**src/rtl/decode38_seq.sv**
```systemverilog
// decode38_seq: queued 3-to-8 one-hot display sequencer.
// Codes are pushed into a small FIFO and shown one at a time on y.
// Each entry stays on the display for hold+1 enabled cycles.
// An entry with in_any=0 shows as a blank slot: y=0, y_valid=1.
module decode38_seq #(
    parameter int DEPTH = 4,
    parameter int HW    = 4
) (
    input  logic                       clk,
    input  logic                       rst,
    input  logic                       en,
    input  logic                       in_valid,
    input  logic [2:0]                 in_code,
    input  logic                       in_any,
    input  logic [HW-1:0]              hold,
    output logic                       in_ready,
    output logic [7:0]                 y,
    output logic                       y_valid,
    output logic [2:0]                 code_out,
    output logic [$clog2(DEPTH):0]     level
);

    localparam int AW = $clog2(DEPTH);
    localparam int LW = AW + 1;
    localparam logic [LW-1:0] LV_ZERO  = {LW{1'b0}};
    localparam logic [LW-1:0] LV_ONE   = {{(LW-1){1'b0}}, 1'b1};
    localparam logic [LW-1:0] LV_FULL  = LW'(DEPTH);
    localparam logic [AW-1:0] PTR_ONE  = {{(AW-1){1'b0}}, 1'b1};
    localparam logic [HW-1:0] CNT_ZERO = {HW{1'b0}};
    localparam logic [HW-1:0] CNT_ONE  = {{(HW-1){1'b0}}, 1'b1};

    typedef enum logic [0:0] {
        ST_IDLE = 1'b0,
        ST_SHOW = 1'b1
    } state_t;

    // One-hot decode of a stored entry; a blank entry decodes to all zeros.
    function automatic logic [7:0] f_decode(input logic i_any, input logic [2:0] i_code);
        logic [7:0] v_out;
        v_out = 8'h00;
        if (i_any) begin
            case (i_code)
                3'd0:    v_out = 8'h01;
                3'd1:    v_out = 8'h02;
                3'd2:    v_out = 8'h04;
                3'd3:    v_out = 8'h08;
                3'd4:    v_out = 8'h10;
                3'd5:    v_out = 8'h20;
                3'd6:    v_out = 8'h40;
                3'd7:    v_out = 8'h80;
                default: v_out = 8'h00;
            endcase
        end else begin
            v_out = 8'h00;
        end
        return v_out;
    endfunction

    // Queue storage and pointers
    logic [3:0]    r_mem [DEPTH];
    logic [AW-1:0] r_head;
    logic [AW-1:0] r_tail;
    logic [LW-1:0] r_level;

    // Display state
    state_t        r_state;
    logic [HW-1:0] r_cnt;
    logic [7:0]    r_y;
    logic          r_y_valid;
    logic [2:0]    r_code;

    // Next-state wires
    state_t        w_state_nxt;
    logic [HW-1:0] w_cnt_nxt;
    logic [7:0]    w_y_nxt;
    logic          w_y_valid_nxt;
    logic [2:0]    w_code_nxt;
    logic          w_pop;
    logic          w_push;
    logic          w_ready;
    logic          w_has;
    logic [3:0]    w_head;

    assign w_ready  = en & (r_level < LV_FULL) & ~rst;
    assign w_push   = in_valid & w_ready;
    assign w_has    = (r_level != LV_ZERO);
    assign w_head   = r_mem[r_head];

    assign in_ready = w_ready;
    assign y        = r_y;
    assign y_valid  = r_y_valid;
    assign code_out = r_code;
    assign level    = r_level;

    // Display FSM next-state and output logic; pops the head when a new entry is due.
    always_comb begin
        w_state_nxt   = r_state;
        w_cnt_nxt     = r_cnt;
        w_y_nxt       = r_y;
        w_y_valid_nxt = r_y_valid;
        w_code_nxt    = r_code;
        w_pop         = 1'b0;
        case (r_state)
            ST_IDLE: begin
                if (en && w_has) begin
                    w_pop         = 1'b1;
                    w_y_nxt       = f_decode(w_head[3], w_head[2:0]);
                    w_y_valid_nxt = 1'b1;
                    w_code_nxt    = w_head[2:0];
                    w_cnt_nxt     = hold;
                    w_state_nxt   = ST_SHOW;
                end else begin
                    w_y_nxt       = 8'h00;
                    w_y_valid_nxt = 1'b0;
                end
            end
            ST_SHOW: begin
                if (!en) begin
                    w_cnt_nxt = r_cnt;
                end else if (r_cnt != CNT_ZERO) begin
                    w_cnt_nxt = r_cnt - CNT_ONE;
                end else if (w_has) begin
                    // Back-to-back entries: next head is loaded on the same edge.
                    w_pop         = 1'b1;
                    w_y_nxt       = f_decode(w_head[3], w_head[2:0]);
                    w_y_valid_nxt = 1'b1;
                    w_code_nxt    = w_head[2:0];
                    w_cnt_nxt     = hold;
                end else begin
                    w_y_nxt       = 8'h00;
                    w_y_valid_nxt = 1'b0;
                    w_state_nxt   = ST_IDLE;
                end
            end
            default: begin
                w_y_nxt       = 8'h00;
                w_y_valid_nxt = 1'b0;
                w_cnt_nxt     = CNT_ZERO;
                w_state_nxt   = ST_IDLE;
            end
        endcase
    end

    // FSM state, hold counter and registered display outputs.
    always_ff @(posedge clk or posedge rst) begin
        if (rst) begin
            r_state   <= ST_IDLE;
            r_cnt     <= CNT_ZERO;
            r_y       <= 8'h00;
            r_y_valid <= 1'b0;
            r_code    <= 3'd0;
        end else begin
            r_state   <= w_state_nxt;
            r_cnt     <= w_cnt_nxt;
            r_y       <= w_y_nxt;
            r_y_valid <= w_y_valid_nxt;
            r_code    <= w_code_nxt;
        end
    end

    // Queue pointers and occupancy; pointers wrap naturally at the power-of-2 depth.
    always_ff @(posedge clk or posedge rst) begin
        if (rst) begin
            r_head  <= {AW{1'b0}};
            r_tail  <= {AW{1'b0}};
            r_level <= LV_ZERO;
        end else begin
            if (w_push) begin
                r_tail <= r_tail + PTR_ONE;
            end
            if (w_pop) begin
                r_head <= r_head + PTR_ONE;
            end
            case ({w_push, w_pop})
                2'b10:   r_level <= r_level + LV_ONE;
                2'b01:   r_level <= r_level - LV_ONE;
                default: r_level <= r_level;
            endcase
        end
    end

    // Queue data write; contents need no reset since occupancy gates every read.
    always_ff @(posedge clk) begin
        if (w_push) begin
            r_mem[r_tail] <= {in_any, in_code};
        end
    end

endmodule
```
**config.mk**
```make
export PLATFORM = asap7
export DESIGN_NAME = decode38_seq
export DESIGN_NICKNAME = d
export VERILOG_FILES = /design/src/rtl/decode38_seq.sv
export SDC_FILE = /design/constraint.sdc
export NUM_CORES = 1
export LEC_CHECK = 0
export BUFFER_PORTS_ARGS = -buffer_cell BUFx4_ASAP7_75t_R
export CORE_ASPECT_RATIO = 0.7
export CORE_MARGIN = 1.2
export CORE_UTILIZATION = 44
export CORNER = BC
export DETAILED_ROUTE_END_ITERATION = 10
export PLACE_DENSITY_LB_ADDON = 0.1
export REMOVE_ABC_BUFFERS = 1
export SYNTH_ARGS = -nofsm -noshare
export SYNTH_HDL_FRONTEND = slang
export SYNTH_SLANG_ARGS = --single-unit
```
**constraint.sdc**
```tcl
# times in ps, capacitances in fF
create_clock -name clk -period 247 [get_ports clk]
set_clock_uncertainty 5 [all_clocks]
set_input_delay 74.1 -clock clk [delete_from_list [all_inputs] [get_ports clk]]
set_output_delay 74.1 -clock clk [all_outputs]
set_load 2 [all_outputs]
```
**asap7_excerpts/config.mk**
```make
# Some lines of asap7/config.mk
# A value set with ?= is a default, which the design's own settings replace.
export DONT_USE_CELLS          = *x1p*_ASAP7* *xp*_ASAP7*
export DONT_USE_CELLS          += SDF* ICG*
export IO_PLACER_H             ?= M4
export IO_PLACER_V             ?= M5
export MIN_ROUTING_LAYER       ?= M2
export MIN_CLK_ROUTING_LAYER   ?= M4
export MAX_ROUTING_LAYER       ?= M7
```
**asap7_excerpts/tech.lef**
```lef
# Some lines of asap7/lef/asap7_tech_1x_201209.lef
LAYER M2
  TYPE ROUTING ;
  DIRECTION HORIZONTAL ;
  WIDTH 0.018 ;
  PITCH 0.045 0.036 ;
END M2
LAYER M3
  TYPE ROUTING ;
  DIRECTION VERTICAL ;
  PITCH 0.036 ;
  WIDTH 0.018 ;
END M3
LAYER M4
  TYPE ROUTING ;
  DIRECTION HORIZONTAL ;
  PITCH 0.048 ;
  WIDTH 0.024 ;
END M4
LAYER M5
  TYPE ROUTING ;
  DIRECTION VERTICAL ;
  PITCH 0.048 ;
  WIDTH 0.024 ;
END M5
LAYER M6
  TYPE ROUTING ;
  DIRECTION HORIZONTAL ;
  PITCH 0.064 ;
  WIDTH 0.032 ;
END M6
LAYER M7
  TYPE ROUTING ;
  DIRECTION VERTICAL ;
  PITCH 0.064 ;
  WIDTH 0.032 ;
  TYPE ROUTING ;
  DIRECTION VERTICAL ;
END M7
# Some lines of asap7/lef/asap7sc7p5t_28_R_1x_220121a.lef
SITE asap7sc7p5t
  CLASS CORE ;
  SIZE 0.054 BY 0.270 ;
END asap7sc7p5t
```
**asap7_excerpts/setRC.tcl**
```tcl
# Some lines of asap7/setRC.tcl
# kohm/um and fF/um, for estimates until the routed wires are extracted.
set_layer_rc -layer M2 -resistance 4.62311E-02 -capacitance 1.84542E-01
set_layer_rc -layer M3 -resistance 3.63251E-02 -capacitance 1.53955E-01
set_layer_rc -layer M4 -resistance 2.03083E-02 -capacitance 1.89434E-01
set_layer_rc -layer M5 -resistance 1.93005E-02 -capacitance 1.71593E-01
set_layer_rc -layer M6 -resistance 1.18619E-02 -capacitance 1.76146E-01
set_layer_rc -layer M7 -resistance 1.25311E-02 -capacitance 1.47030E-01
set_wire_rc -signal -resistance 3.23151E-02 -capacitance 1.73323E-01
set_wire_rc -clock -resistance 5.13971E-02 -capacitance 1.44549E-01
```
**asap7_excerpts/cells.lib**
```liberty
/* An excerpt, not the whole library; the values are those that the flow read. It holds, for a
   selection of cell families, the type with the most total area after synthesis (run 1). Some cells
   of the worst setup path after synthesis (run 1) are included. Some of that path's arcs have their
   delay table, with only the index points near the path's slews and loads. Of an arc's conditions,
   only those that set its delay on the path are kept. Further tables are examples, with their first
   few index points only. Units and nominal conditions, the same in each file, are given once.
   Everything else is left out. */
/* asap7/lib/NLDM/asap7sc7p5t_AO_RVT_FF_nldm_211120.lib.gz */
library (asap7sc7p5t_AO_RVT_FF_nldm_211120) {
  delay_model : table_lookup;
  capacitive_load_unit (1,ff);
  leakage_power_unit : "1pW";
  time_unit : "1ps";
  voltage_unit : "1V";
  nom_temperature : 0;
  nom_voltage : 0.77;
  operating_conditions (PVT_0P77V_0C) {
    process : 1;
    temperature : 0;
    voltage : 0.77;
  }
  power_lut_template (power_template_7x7_x1) {
    variable_1 : input_transition_time;
    variable_2 : total_output_net_capacitance;
  }
  cell (AO21x1_ASAP7_75t_R) {
    area : 0.08748;
    leakage_power () {
      value : 82.0151;
    }
    pin (Y) {
      direction : output;
      function : "(A1 * A2) + (B)";
      internal_power () {
        related_pin : "B";
        when : "(!A1 * !A2)";
        rise_power (power_template_7x7_x1) {
          index_1 ("5, 10");
          index_2 ("0.72, 1.44, 2.88");
          values ( \
            "0.124563, 0.130423, 0.135505", \
            "0.118582, 0.123404, 0.128664" \
          );
        }
      }
    }
    pin (A1) {
      direction : input;
      capacitance : 0.620008;
      rise_capacitance : 0.620008;
      fall_capacitance : 0.611597;
    }
    pin (A2) {
      direction : input;
      capacitance : 0.634173;
      rise_capacitance : 0.634173;
      fall_capacitance : 0.634001;
    }
    pin (B) {
      direction : input;
      capacitance : 0.634463;
      rise_capacitance : 0.626818;
      fall_capacitance : 0.634463;
    }
  }
}
/* asap7/lib/NLDM/asap7sc7p5t_INVBUF_RVT_FF_nldm_220122.lib.gz */
library (asap7sc7p5t_INVBUF_RVT_FF_nldm_211120) {
  lu_table_template (delay_template_7x7_x1) {
    variable_1 : input_net_transition;
    variable_2 : total_output_net_capacitance;
  }
  cell (BUFx2_ASAP7_75t_R) {
    area : 0.0729;
    pin (Y) {
      direction : output;
      function : "A";
      timing () {
        related_pin : "A";
        timing_sense : positive_unate;
        timing_type : combinational;
        cell_rise (delay_template_7x7_x1) {
          index_1 ("5, 10, 20, 40");
          index_2 ("5.76, 11.52");
          values ( \
            "19.2469, 27.0069", \
            "20.7855, 28.5441", \
            "23.4934, 31.2509", \
            "27.2907, 35.1222" \
          );
        }
      }
    }
    pin (A) {
      direction : input;
      capacitance : 0.577042;
      rise_capacitance : 0.577042;
      fall_capacitance : 0.576706;
    }
  }
  cell (INVx1_ASAP7_75t_R) {
    area : 0.04374;
    pin (Y) {
      direction : output;
      function : "!A";
      timing () {
        related_pin : "A";
        timing_sense : negative_unate;
        timing_type : combinational;
        cell_rise (delay_template_7x7_x1) {
          index_1 ("5, 10");
          index_2 ("5.76, 11.52, 23.04");
          values ( \
            "18.4988, 33.611, 63.8098", \
            "20.1878, 35.2695, 65.3812" \
          );
        }
      }
    }
    pin (A) {
      direction : input;
      capacitance : 0.683716;
      rise_capacitance : 0.683678;
      fall_capacitance : 0.683716;
    }
  }
}
/* asap7/lib/NLDM/asap7sc7p5t_OA_RVT_FF_nldm_211120.lib.gz */
library (asap7sc7p5t_OA_RVT_FF_nldm_211120) {
  cell (OA21x2_ASAP7_75t_R) {
    area : 0.10206;
    leakage_power () {
      value : 118.393;
    }
    pin (Y) {
      direction : output;
      function : "(A1 * B) + (A2 * B)";
    }
    pin (A1) {
      direction : input;
      capacitance : 0.618357;
      rise_capacitance : 0.61012;
      fall_capacitance : 0.618357;
    }
    pin (A2) {
      direction : input;
      capacitance : 0.64849;
      rise_capacitance : 0.64849;
      fall_capacitance : 0.648421;
    }
    pin (B) {
      direction : input;
      capacitance : 0.636321;
      rise_capacitance : 0.636321;
      fall_capacitance : 0.629252;
    }
  }
}
/* asap7/lib/NLDM/asap7sc7p5t_SIMPLE_RVT_FF_nldm_211120.lib.gz */
library (asap7sc7p5t_SIMPLE_RVT_FF_nldm_250407) {
  lu_table_template (delay_template_7x7) {
    variable_1 : input_net_transition;
    variable_2 : total_output_net_capacitance;
  }
  cell (AND4x2_ASAP7_75t_R) {
    area : 0.11664;
    pin (Y) {
      direction : output;
      function : "(A * B * C * D)";
      timing () {
        related_pin : "C";
        timing_sense : positive_unate;
        timing_type : combinational;
        cell_rise (delay_template_7x7) {
          index_1 ("80, 160");
          index_2 ("1.44, 2.88, 5.76");
          values ( \
            "34.9204, 38.3055, 43.7249", \
            "41.2708, 44.787, 50.3954" \
          );
        }
      }
    }
    pin (A) {
      direction : input;
      capacitance : 0.656848;
      rise_capacitance : 0.655768;
      fall_capacitance : 0.656848;
    }
    pin (B) {
      direction : input;
      capacitance : 0.613642;
      rise_capacitance : 0.613642;
      fall_capacitance : 0.602716;
    }
    pin (C) {
      direction : input;
      capacitance : 0.611367;
      rise_capacitance : 0.611367;
      fall_capacitance : 0.600087;
    }
    pin (D) {
      direction : input;
      capacitance : 0.629098;
      rise_capacitance : 0.629098;
      fall_capacitance : 0.616871;
    }
  }
  cell (XNOR2x2_ASAP7_75t_R) {
    area : 0.16038;
    pin (Y) {
      direction : output;
      function : "(A * B) + (!A * !B)";
      timing () {
        related_pin : "B";
        timing_sense : non_unate;
        timing_type : combinational;
        cell_rise (delay_template_7x7) {
          index_1 ("5, 10, 20");
          index_2 ("1.44, 2.88, 5.76");
          values ( \
            "20.2804, 22.5535, 26.6155", \
            "21.748, 24.0141, 28.081", \
            "24.3823, 26.647, 30.717" \
          );
        }
      }
      timing () {
        related_pin : "B";
        timing_sense : negative_unate;
        timing_type : combinational;
        when : "!A";
        cell_fall (delay_template_7x7) {
          index_1 ("20, 40");
          index_2 ("1.44, 2.88, 5.76");
          values ( \
            "27.6704, 30.2613, 34.5213", \
            "30.3133, 32.8804, 37.1038" \
          );
        }
      }
    }
    pin (A) {
      direction : input;
      capacitance : 1.08224;
      rise_capacitance : 1.07583;
      fall_capacitance : 1.08224;
    }
    pin (B) {
      direction : input;
      capacitance : 1.01434;
      rise_capacitance : 1.01434;
      fall_capacitance : 0.918217;
    }
  }
}
/* asap7/lib/NLDM/asap7sc7p5t_SEQ_RVT_FF_nldm_220123.lib */
library (asap7sc7p5t_SEQ_RVT_FF_nldm_220123) {
  power_lut_template (passive_power_template_7x1) {
    variable_1 : input_transition_time;
  }
  cell (DFFASRHQNx1_ASAP7_75t_R) {
    area : 0.37908;
    leakage_power () {
      value : 190.671;
    }
    pin (QN) {
      direction : output;
      function : "IQN";
    }
    pin (CLK) {
      direction : input;
      capacitance : 0.503152;
      rise_capacitance : 0.503152;
      fall_capacitance : 0.502958;
      internal_power () {
        when : "(!D * !RESETN * !SETN * !QN)";
        rise_power (passive_power_template_7x1) {
          index_1 ("5, 10, 20");
          values ( \
            "0.3345, 0.32966, 0.324972" \
          );
        }
      }
    }
    pin (D) {
      direction : input;
      capacitance : 0.623429;
      rise_capacitance : 0.623429;
      fall_capacitance : 0.620511;
    }
    pin (RESETN) {
      direction : input;
      capacitance : 0.802909;
      rise_capacitance : 0.802909;
      fall_capacitance : 0.800303;
    }
    pin (SETN) {
      direction : input;
      capacitance : 1.16446;
      rise_capacitance : 1.16211;
      fall_capacitance : 1.16446;
    }
    ff (IQN,IQNN) {
      clear : "!SETN";
      clocked_on : "CLK";
      next_state : "!D";
      preset : "!RESETN";
    }
  }
}
```
Word-level counts from Yosys, hierarchy flattened
Memories as Yosys holds them, arrays and structs flattened.
Cells that the tools add are included.

word-level totals
  memories = 3
  word-level logic and storage cells = 67
  flip-flop bits (word level) = 24
  memory bits (read-only) = 128
  bits of input ports = 12
  output and inout bits = 16
  memory bits (writable) = 16

memory list
  name              words  bits a word  read ports  clocked after Yosys merged registers in  wr ports  RTL line  source
  (name not given)  8      8            1           0                                        0         42        case (i_code)
  (name not given)  8      8            1           0                                        0         42
  r_mem             4      4            1           0                                        1         60        logic [3:0] r_mem [DEPTH];

cells by class
  reduce and logical (&&, ||, !) cells = 7
  $lt $le $gt $ge = 1
  multiplexer cells = 31
  equality and inequality tests = 7
  bitwise operators = 5
  add/sub/neg operators = 5

operator list
  kind                                                  number
  2-to-1 mux 8 bit                                      6
  2-to-1 mux 4 bit                                      4
  one-hot mux 8 bit (2 select lines)                    1
  2-to-1 mux 3 bit                                      4
  one-hot mux 3 bit (2 select lines)                    2
  2-to-1 mux 1 bit                                      10
  one-hot mux 4 bit (2 select lines)                    1
  != test 2 bit (second input constant)                 3
  one-hot mux 1 bit (2 select lines)                    3
  adder 2 x 1 -> 2 bit (second input constant)          2
  AND reduction 4 bit                                   1
  nonzero test 4 bit                                    1
  subtractor 4 x 1 -> 4 bit (second input constant)     1
  adder 3 x 1 -> 3 bit (second input constant)          1
  AND 1 bit                                             3
  less-than comparator 3 bit (second input constant)    1
  != test 3 x 1 -> 1 bit (second input constant)        1
  AND reduction 3 bit                                   1
  nonzero test 3 bit                                    1
  subtractor 3 x 1 -> 3 bit (second input constant)     1
  equality test 2 x 1 -> 1 bit (second input constant)  1
  equality test 2 bit (second input constant)           1
  != test 2 x 1 -> 1 bit (second input constant)        1
  NOT 1 bit                                             2
  3 further kinds                                       3

Logic depth before layout (Yosys ltp)
Gate-level depths: netlist (run 1).

  depth after elaboration = 7
  depth in mapped cells = 7
  mapped depth without buffers = 5

Least setup slack after synthesis (run 1)
No wires, ideal clock.

  kind = input -> register
  from = input port rst
  to = register r_level[0] (netlist: level[0])
  cell stages on the path = 5
  setup slack = -10.6 ps
  data arrival time = 237.9 ps
  required time = 227.3 ps
  cell sequence = INVx1 AND4x2 BUFx2 XNOR2x2 XNOR2x2

on the way
  cells in the longest elaborated chain, start to end = 5
  elaborated cells between the ends (all ways) = 7
  classes of those cells = 2 x eq/ne; 1 x mux; 3 x bitwise; 1 x reduce/logical

RTL lines
  element                                                                   RTL line  source
  from (decl)                                                               10        input logic rst,
  NOT 1 bit *                                                               84        assign w_ready = en & (r_level < LV_FULL) & ~rst;
  AND 1 bit *                                                               84
  AND 1 bit *                                                               85        assign w_push = in_valid & w_ready;
  equality test 2 x 1 -> 1 bit or equality test 2 bit (tied branches)       174       case ({w_push, w_pop})
  one-hot mux 3 bit (2 select lines) or nonzero test 2 bit (tied branches)  n/a
  to (signal assigned)                                                      175       2'b10: r_level <= r_level + LV_ONE;
  to (signal assigned)                                                      176       2'b01: r_level <= r_level - LV_ONE;
  to (signal assigned)                                                      177       default: r_level <= r_level;
  to (decl)                                                                 63        logic [LW-1:0] r_level;

Every way passes the cells marked *; elsewhere a longest branch is shown, timed or not.
A chain may end at the register's enable or synchronous reset.

Final worst setup path (run 1)
  from = register r_level[2] (netlist: level[2])
  to = output port in_ready

on the way
  cells in the longest elaborated chain, start to end = 3

RTL lines
  element                     RTL line  source
  less-than comparator 3 bit  84
  AND 1 bit (2 in a row)      84
  to (decl)                   16        output logic in_ready,

Every way passes these cells.

The excerpt's cells in the synthesized netlist (run 1)
instances and area
  library cell      number  area (sq um)
  DFFASRHQNx1       24      9.098
  AO21x1            24      2.100
  OA21x2            16      1.633
  INVx1             30      1.312
  XNOR2x2           5       0.802
  BUFx2             4       0.292
  AND4x2            2       0.233
  other types (23)  105     14.157
  all cells         210     29.627

Cell delays on the worst setup path before layout (run 1)
No wires, ideal clock.

start of the path
  kind = input -> register
  arrival at the input port = 74.1 ps

arcs
  library cell  pins  edge in and out  input transition (ps)  output load (fF)  arc delay (ps)
  INVx1         A->Y  fall->rise       0.0                    20.53             55.6
  AND4x2        C->Y  rise->rise       122.9                  1.22              37.8
  BUFx2         A->Y  rise->rise       12.9                   7.07              23.3
  XNOR2x2       B->Y  rise->fall       23.9                   0.92              27.2
  XNOR2x2       B->Y  fall->rise       7.8                    0.62              19.8

end of the path
  data arrival time = 237.9 ps
  required time = 227.3 ps
  setup slack = -10.6 ps

==> results.txt, run 1 <==
----------------------------------------------------
[Worst setup path]
  Worst R2R Start ... level[0]$_DFFE_PP0P_
  Type of the worst setup path ... reg2out
  Startpoint kind of the worst setup timing path ... flop
  Crit path launch ... level[2]$_DFFE_PP0P_
  Required arrival time at the worst endpoint ... 168 ps
  Capture point of the worst reg-to-reg path ... level[1]$_DFFE_PP0P_
  Count of cells along the worst register-to-register path ... 5
  Setup slack, reg-to-reg ... 45 ps
  Arrival @ worst endpoint ... 149 ps
  Critical path peak fanout ... 6
  Kind of end point of the critical path ... output pin

[Logic synthesis]
  Mean cell area of the mapped netlist ... 0.141 um^2
  Largest family of logic cells by synthesized area ... compound AO/OA/AOI/OAI gates
  Cells after synthesis ... 210
  Adder-cell share of the synthesized area ... 0%
  Proportion of synthesized chip area in sequential cells ... 46.5%
  Most frequent cells after synthesis ... INVx1_ASAP7_75t_R, AO21x1_ASAP7_75t_R, DFFASRHQNx1_ASAP7_75t_R
  FF+latch count, synth ... 40
  Top-area cell type share of the netlist area ... 30.7%
  Dominant cells by area after synthesis ... DFFASRHQNx1_ASAP7_75t_R, DFFHQNx1_ASAP7_75t_R, AO21x1_ASAP7_75t_R, OA21x2_ASAP7_75t_R, NAND2x1_ASAP7_75t_R
  Asr flop ratio synth ... 60.0%
  Simple-Gate Fraction of Synth Area ... 17.4%
  Leading area contributor after synthesis ... DFFASRHQNx1_ASAP7_75t_R
  Unique cell type count in the Yosys netlist ... 30
  Area fraction in compound gates after synthesis ... 23.6%
  Total standard cell area after synthesis ... 29.6 um^2
  Leading cell type by number of instances after synthesis ... INVx1_ASAP7_75t_R
  Xor-xnor portion of the synthesized cell area ... 3.30%
  Warnings from Yosys ... 1
  Dominant register cell in the synthesized netlist ... DFFASRHQNx1_ASAP7_75t_R

[Clock tree]
  Clock Latency Late Sink ... 42 ps
  Clock tree from TritonCTS ... done
  Count of H-tree levels built during CTS ... 2
  Hold-fix buffer count after cts ... 0
  Number of gates resized after cts ... 0
  Largest buffer count on any clock path ... 2
  Register clock-pin slew on the reported worst setup and hold paths ... 31 ps
  Setup bufs post-CTS ... 0
  CTS sink count ... 40
  Clock Root Buffer ... BUFx2_ASAP7_75t_R
  Total CTS buffers ... 5

[Die]
  Horiz. Die Dim ... 12.2 um
  Count of standard-cell rows ... 24
  Height of the chip ... 9.27 um
  Effective utilization at floorplan ... 47.0%
  I/O pin count ... 28
  Core ar. ... 63.0 um^2
  Die Footprint ... 113 um^2

[Placement]
  Final weighted congestion in routability-driven placement ... 0.532
  DPL Wire Length ... 380 um
  Worst setup timing slack at the placement stage ... 15.9 ps
  Port buffer count ... 27

[Pwr]
  Power dissipated by switching net loads ... 0.433 mW
  Combinational power share ... 46.9%
  Pwr Total ... 1.17 mW
  Share of total power in sequential cells ... 37.8%
  Cell-internal power ... 0.736 mW
  Static power due to leakage ... 19.4 nW
  Power density over the cells ... 33400 mW/mm^2
  Switching Share ... 37.0%
  Clock group share of total power ... 15.3%
  Worst IR Drop VDD ... 7000 uV

[Route]
  Routed vias ... 1960
  Post-route antenna net violation count ... 0
  DR DRC count ... 0
  Drt via density ... 6.32
  Pre-antenna DRT Iters ... 2
  Initial DRC count ... 58
  Average wire per cell in the routed design ... 1.61 um
  Sum of routed wire length over all layers ... 499 um

[STA]
  Number of setup violations in the final report ... 0
  Slew at the pin with the worst max-slew slack ... 86.7 ps
  Endpoints failing hold ... 0
  Post-route setup slack ... 19.1 ps
  Post-Route Setup TNS ... 0 ps
  Final count of pins violating max slew ... 0
  Fmax ... 4390 MHz
  Fin crit share ... 92.3%
  RSZ-0062 raised after global routing ... no
  Min Tclk post-route ... 228 ps
  Worst slew margin ... 72.9%

[Cells and area]
  Sequential cell area ... 13.8 um^2
  Share of post-route cells with drive strength above 1 ... 31.7%
  Area delta synth->final ... 18.0%
  Share of the core filled with cells ... 55.5%
  Area taken by multi-input logic gates ... 13.1 um^2
  Number of nets in the layout ... 273
  Antenna diodes ... 0
  Layout filler cell count ... 357

[Outcome]
  Run status ... complete, no violations

[GRT]
  Largest net degree at the start of global routing ... 23
  Overflow left after global routing ... 0
  Vias in the first global route ... 1798
  Global-route wire length before repair ... 831 um
  All-Layer GR Usage ... 5.66%

[Min path]
  Classification of the worst-slack hold path ... in2async

[Job]
  Number of maximum-capacitance constraint violations ... 0

----------------------------------------------------
## area by class of cell
type | count | share of cell area, %
sequential | 40 | 39.4
multi-input combinational | 126 | 37.5
timing repair buffer | 32 | 9.14
inverter | 32 | 4.13
tap | 48 | 4.01
tie | 24 | 3.00
clock buffer | 6 | 2.29
clock inverter | 2 | 0.501
## cells in the final DEF, fill, tap and decap left out, types with 2 or more instances in the layout
cell type / netlist / layout
OA211x2_ASAP7_75t_R: 6 / 6
BUFx3_ASAP7_75t_R: 1 / 5
AND3x1_ASAP7_75t_R: 3 / 3
OAI22x1_ASAP7_75t_R: 10 / 10
OR3x1_ASAP7_75t_R: 6 / 6
OAI21x1_ASAP7_75t_R: 3 / 3
DFFHQNx1_ASAP7_75t_R: 16 / 16
BUFx4_ASAP7_75t_R: 0 / 27
NOR2x1_ASAP7_75t_R: 7 / 7
AND4x1_ASAP7_75t_R: 7 / 7
NAND2x1_ASAP7_75t_R: 18 / 18
AOI21x1_ASAP7_75t_R: 4 / 4
OR3x4_ASAP7_75t_R: 2 / 2
INVx1_ASAP7_75t_R: 30 / 30
AO21x1_ASAP7_75t_R: 24 / 24
DFFASRHQNx1_ASAP7_75t_R: 24 / 24
OA21x2_ASAP7_75t_R: 16 / 16
BUFx2_ASAP7_75t_R: 4 / 5
TIEHIx1_ASAP7_75t_R: 1 / 24
OR2x2_ASAP7_75t_R: 5 / 5
AND2x2_ASAP7_75t_R: 3 / 3
AND4x2_ASAP7_75t_R: 2 / 2
INVx3_ASAP7_75t_R: 1 / 2
XNOR2x2_ASAP7_75t_R: 5 / 5
## how the worst max path moves through the flow
stage                                  endpoint  slack, ps  cells past startpoint
after floorplan           r_mem[0][0]$_DFFE_PP_        -12                      5
after global placement    r_mem[1][0]$_DFFE_PP_         16                      6
after detailed placement  r_mem[1][3]$_DFFE_PP_         16                      6
after CTS                              in_ready         18                      2
after global routing                   in_ready         13                      2
final                                  in_ready         19                      2
## power groups by stage
stage	sequential, mW	clock [mW]	combinational, mW
after floorplan	0.467	0	0.395
after global placement	0.451	0	0.549
after detailed placement	0.451	0	0.551
after CTS	0.442	0.182	0.553
after global routing	0.449	0.188	0.577
final	0.442	0.179	0.548
## kinds of logic (layout without fill, tap and decap cells)
kind of cell           after synthesis  after routing
buffers and inverters               43             72
AO/OA/AOI/OAI                       65             65
other                                1             24
flip-flops                          40             40
XOR/XNOR                             6              6
AND/OR/NAND/NOR                     55             55
## per-layer routing
metal,global-route usage [%],share of wire (%),wire length [um]
M3,9.17,41,205
M2,14.4,46,230
M6,0,0,0
M4,2.31,8.8,44
M5,2.08,3.6,18
M7,0,0,0
## through the flow
stage               instances  hold WS [ps]  area, um^2
floorplan                 222          32.4        29.4
global placement          302          33.7        34.0
detailed placement        302          33.9        34.0
CTS                       310          29.0        34.9
global route              310          27.5        34.9
finish                    310          30.3        34.9
## registers in the layout, summed over array words and instances, names as in the netlist
signal / flops
code_out: 3
level: 3
r_cnt: 4
r_head: 2
r_mem: 16
r_state: 1
r_tail: 2
y: 8
y_valid: 1
## critical path, cell delays in order (launching register included)
cell,delay (ps)
DFFASRHQNx1_ASAP7_75t_R,63
AND3x1_ASAP7_75t_R,24
BUFx4_ASAP7_75t_R,19
(Power assumes the default switching activity.)
==> run 2, diff against run 1 <==
--- a/config.mk
+++ b/config.mk
@@ -11,7 +11,7 @@
 export CORE_UTILIZATION = 44
 export CORNER = BC
 export DETAILED_ROUTE_END_ITERATION = 10
-export PLACE_DENSITY_LB_ADDON = 0.1
+export PLACE_DENSITY = 0.67
 export REMOVE_ABC_BUFFERS = 1
 export SYNTH_ARGS = -nofsm -noshare
 export SYNTH_HDL_FRONTEND = slang
==> run 2 against run 1 <==
Clock power down 31%. Die area is the same. Combinational power hardly changed. Routed wire length decreased by 2.0%. Total power shrank 4.9%. Largest cell class unchanged. Hold slack gained 3.4 ps. Largest power group unchanged.
==> results.txt, run 2 (same netlist as run 1, synthesis figures left out) <==
----------------------------------------------------
[Die]
  Height of the chip ... 9.27 um
  Horiz. Die Dim ... 12.2 um
  Core ar. ... 63.0 um^2
  Count of standard-cell rows ... 24
  Effective utilization at floorplan ... 47.0%
  I/O pin count ... 28
  Die Footprint ... 113 um^2

[Clock tree]
  Clock tree from TritonCTS ... done
  Clock Latency Late Sink ... 40 ps
  Clock Root Buffer ... BUFx2_ASAP7_75t_R
  Hold-fix buffer count after cts ... 0
  Total CTS buffers ... 5
  Setup bufs post-CTS ... 0
  Count of H-tree levels built during CTS ... 2
  Largest buffer count on any clock path ... 2
  Register clock-pin slew on the reported worst setup and hold paths ... 27 ps
  CTS sink count ... 40
  Number of gates resized after cts ... 0

[Route]
  Routed vias ... 1907
  Pre-antenna DRT Iters ... 3
  M3 routed wirelength ... 209 um
  DR WL M4 ... 35 um
  Post-route antenna net violation count ... 0
  Initial DRC count ... 45
  Average wire per cell in the routed design ... 1.57 um
  M2 WL ... 226 um
  Drt via density ... 6.13
  Sum of routed wire length over all layers ... 489 um
  DR DRC count ... 0

[Cells and area]
  Area taken by multi-input logic gates ... 13.1 um^2
  Largest register by flop count ... r_mem
  Commonest cells after routing, fill and taps aside ... INVx1_ASAP7_75t_R, BUFx4_ASAP7_75t_R, AO21x1_ASAP7_75t_R, DFFASRHQNx1_ASAP7_75t_R, TIEHIx1_ASAP7_75t_R
  Layout filler cell count ... 370
  Most common library cell in the layout ignoring fill and taps ... INVx1_ASAP7_75t_R
  Number of nets in the layout ... 274
  Antenna diodes ... 0
  Area delta synth->final ... 17.1%
  Max reg flops ... 16
  Sequential cell area ... 13.8 um^2
  Post-Layout Inst Area ... 34.7 um^2
  Share of post-route cells with drive strength above 1 ... 31.9%

[STA]
  Fmax ... 4490 MHz
  Min Tclk post-route ... 223 ps
  Number of setup violations in the final report ... 0
  RSZ-0062 raised after global routing ... no
  Post-Route Setup TNS ... 0 ps
  Slew at the pin with the worst max-slew slack ... 85.5 ps
  Fin crit share ... 90.2%
  Worst slew margin ... 73.3%
  Endpoints failing hold ... 0
  Final count of pins violating max slew ... 0

[Worst setup path]
  Type of the worst setup path ... reg2out
  Required arrival time at the worst endpoint ... 168 ps
  Worst path cell trace ... AND3x1 -> BUFx4
  Master of the slowest instance on the critical path ... DFFASRHQNx1_ASAP7_75t_R
  Kind of cell adding the most delay to the critical path ... flip-flops
  Kind of end point of the critical path ... output pin
  Crit path buffers/inverters ... 1
  Arrival @ worst endpoint ... 144 ps
  Largest incremental delay on the critical path ... 62 ps
  Critical path peak fanout ... 6
  Startpoint kind of the worst setup timing path ... flop

[Pwr]
  Static power due to leakage ... 19.1 nW
  Worst IR Drop VDD ... 7890 uV
  Pwr Total ... 1.11 mW
  Power density over the cells ... 32100 mW/mm^2

[Placement]
  Port buffer count ... 27
  DPL Wire Length ... 393 um
  Final weighted congestion in routability-driven placement ... 0.529
  Dpl cell area ... 34.1 um^2

[GRT]
  Overflow left after global routing ... 0
  Vias in the first global route ... 1777
  Largest net degree at the start of global routing ... 18
  Global-route wire length before repair ... 811 um
  All-Layer GR Usage ... 5.53%

[Min path]
  Classification of the worst-slack hold path ... reg2reg

[Job]
  Number of maximum-capacitance constraint violations ... 0

[Outcome]
  Run status ... complete, no violations

----------------------------------------------------
-- run 2: changes by cell type in the layout (fill, tap and decap cells not counted) --
| cell | delta |
|---|---|
| BUFx24_ASAP7_75t_R | -1 |
| BUFx4f_ASAP7_75t_R | +1 |
| INVx5_ASAP7_75t_R | -1 |
| INVx3_ASAP7_75t_R | +1 |
| BUFx3_ASAP7_75t_R | +1 |
-- run 2: where the power goes --
group	total [mW]	internal [mW]	leakage [nW]	switching (mW)
sequential	0.440	0.363	5.03	0.0772
clock	0.124	0.0417	0.402	0.0821
combinational	0.548	0.286	13.7	0.262
total	1.11	0.691	19.1	0.421
-- run 2: metrics by stage --
stage	cells	hold slack, ps	utilization (%)	setup slack, ps
3_5_place_dp	303	34.0	54.1	15.7
3_3_place_gp	303	33.9	54.1	17.5
2_1_floorplan	222	32.4	-	-12.5
4_1_cts	311	33.9	55.1	23.3
6_report	311	33.6	55.1	24.2
5_1_grt	311	35.2	55.1	18.0
-- run 2: final cells by class --
class                           count  share of cell area (%)
Clock buffer                        6                    1.39
Timing Repair Buffer               33                    9.46
Clock inverter                      2                   0.420
Tie cell                           24                    3.03
Sequential cell                    40                    39.7
Multi-Input combinational cell    126                    37.8
Tap cell                           48                    4.04
Inverter                           32                    4.16
-- run 2: path summary, 6_finish.rpt --
kind,startpoint,end,slack (ps),depth (start not counted)
worst min-delay path,y[5]$_DFFE_PP0P_,y[5]$_DFFE_PP0P_,34,1
worst min register to register,y[5]$_DFFE_PP0P_,y[5]$_DFFE_PP0P_,34,1
worst max-delay path,level[2]$_DFFE_PP0P_,in_ready,24,2
worst max register to register,level[1]$_DFFE_PP0P_,level[1]$_DFFE_PP0P_,45,5
max in group asynchronous,rst,y[6]$_DFFE_PP0P_,163,3
min in group asynchronous,rst,r_tail[1]$_DFFE_PP0P_,51,3
-- run 2: worst register-to-register path: cells and delay by family (launching register included) --
family	cells	stage delay, ps
flops	1	61
simple gates	2	55
compound gates	2	54
xor+xnor	1	16
-- run 2: layer usage --
layer  vias to the layer above  track usage [%]  share of wire (%)
M2                        1029             13.9                 46
M1                         778                -                  -
M5                           0             1.97                3.5
M7                           -                0                  0
M4                          19             2.00                7.2
M3                          81             9.33                 43
M6                           0                0                  0
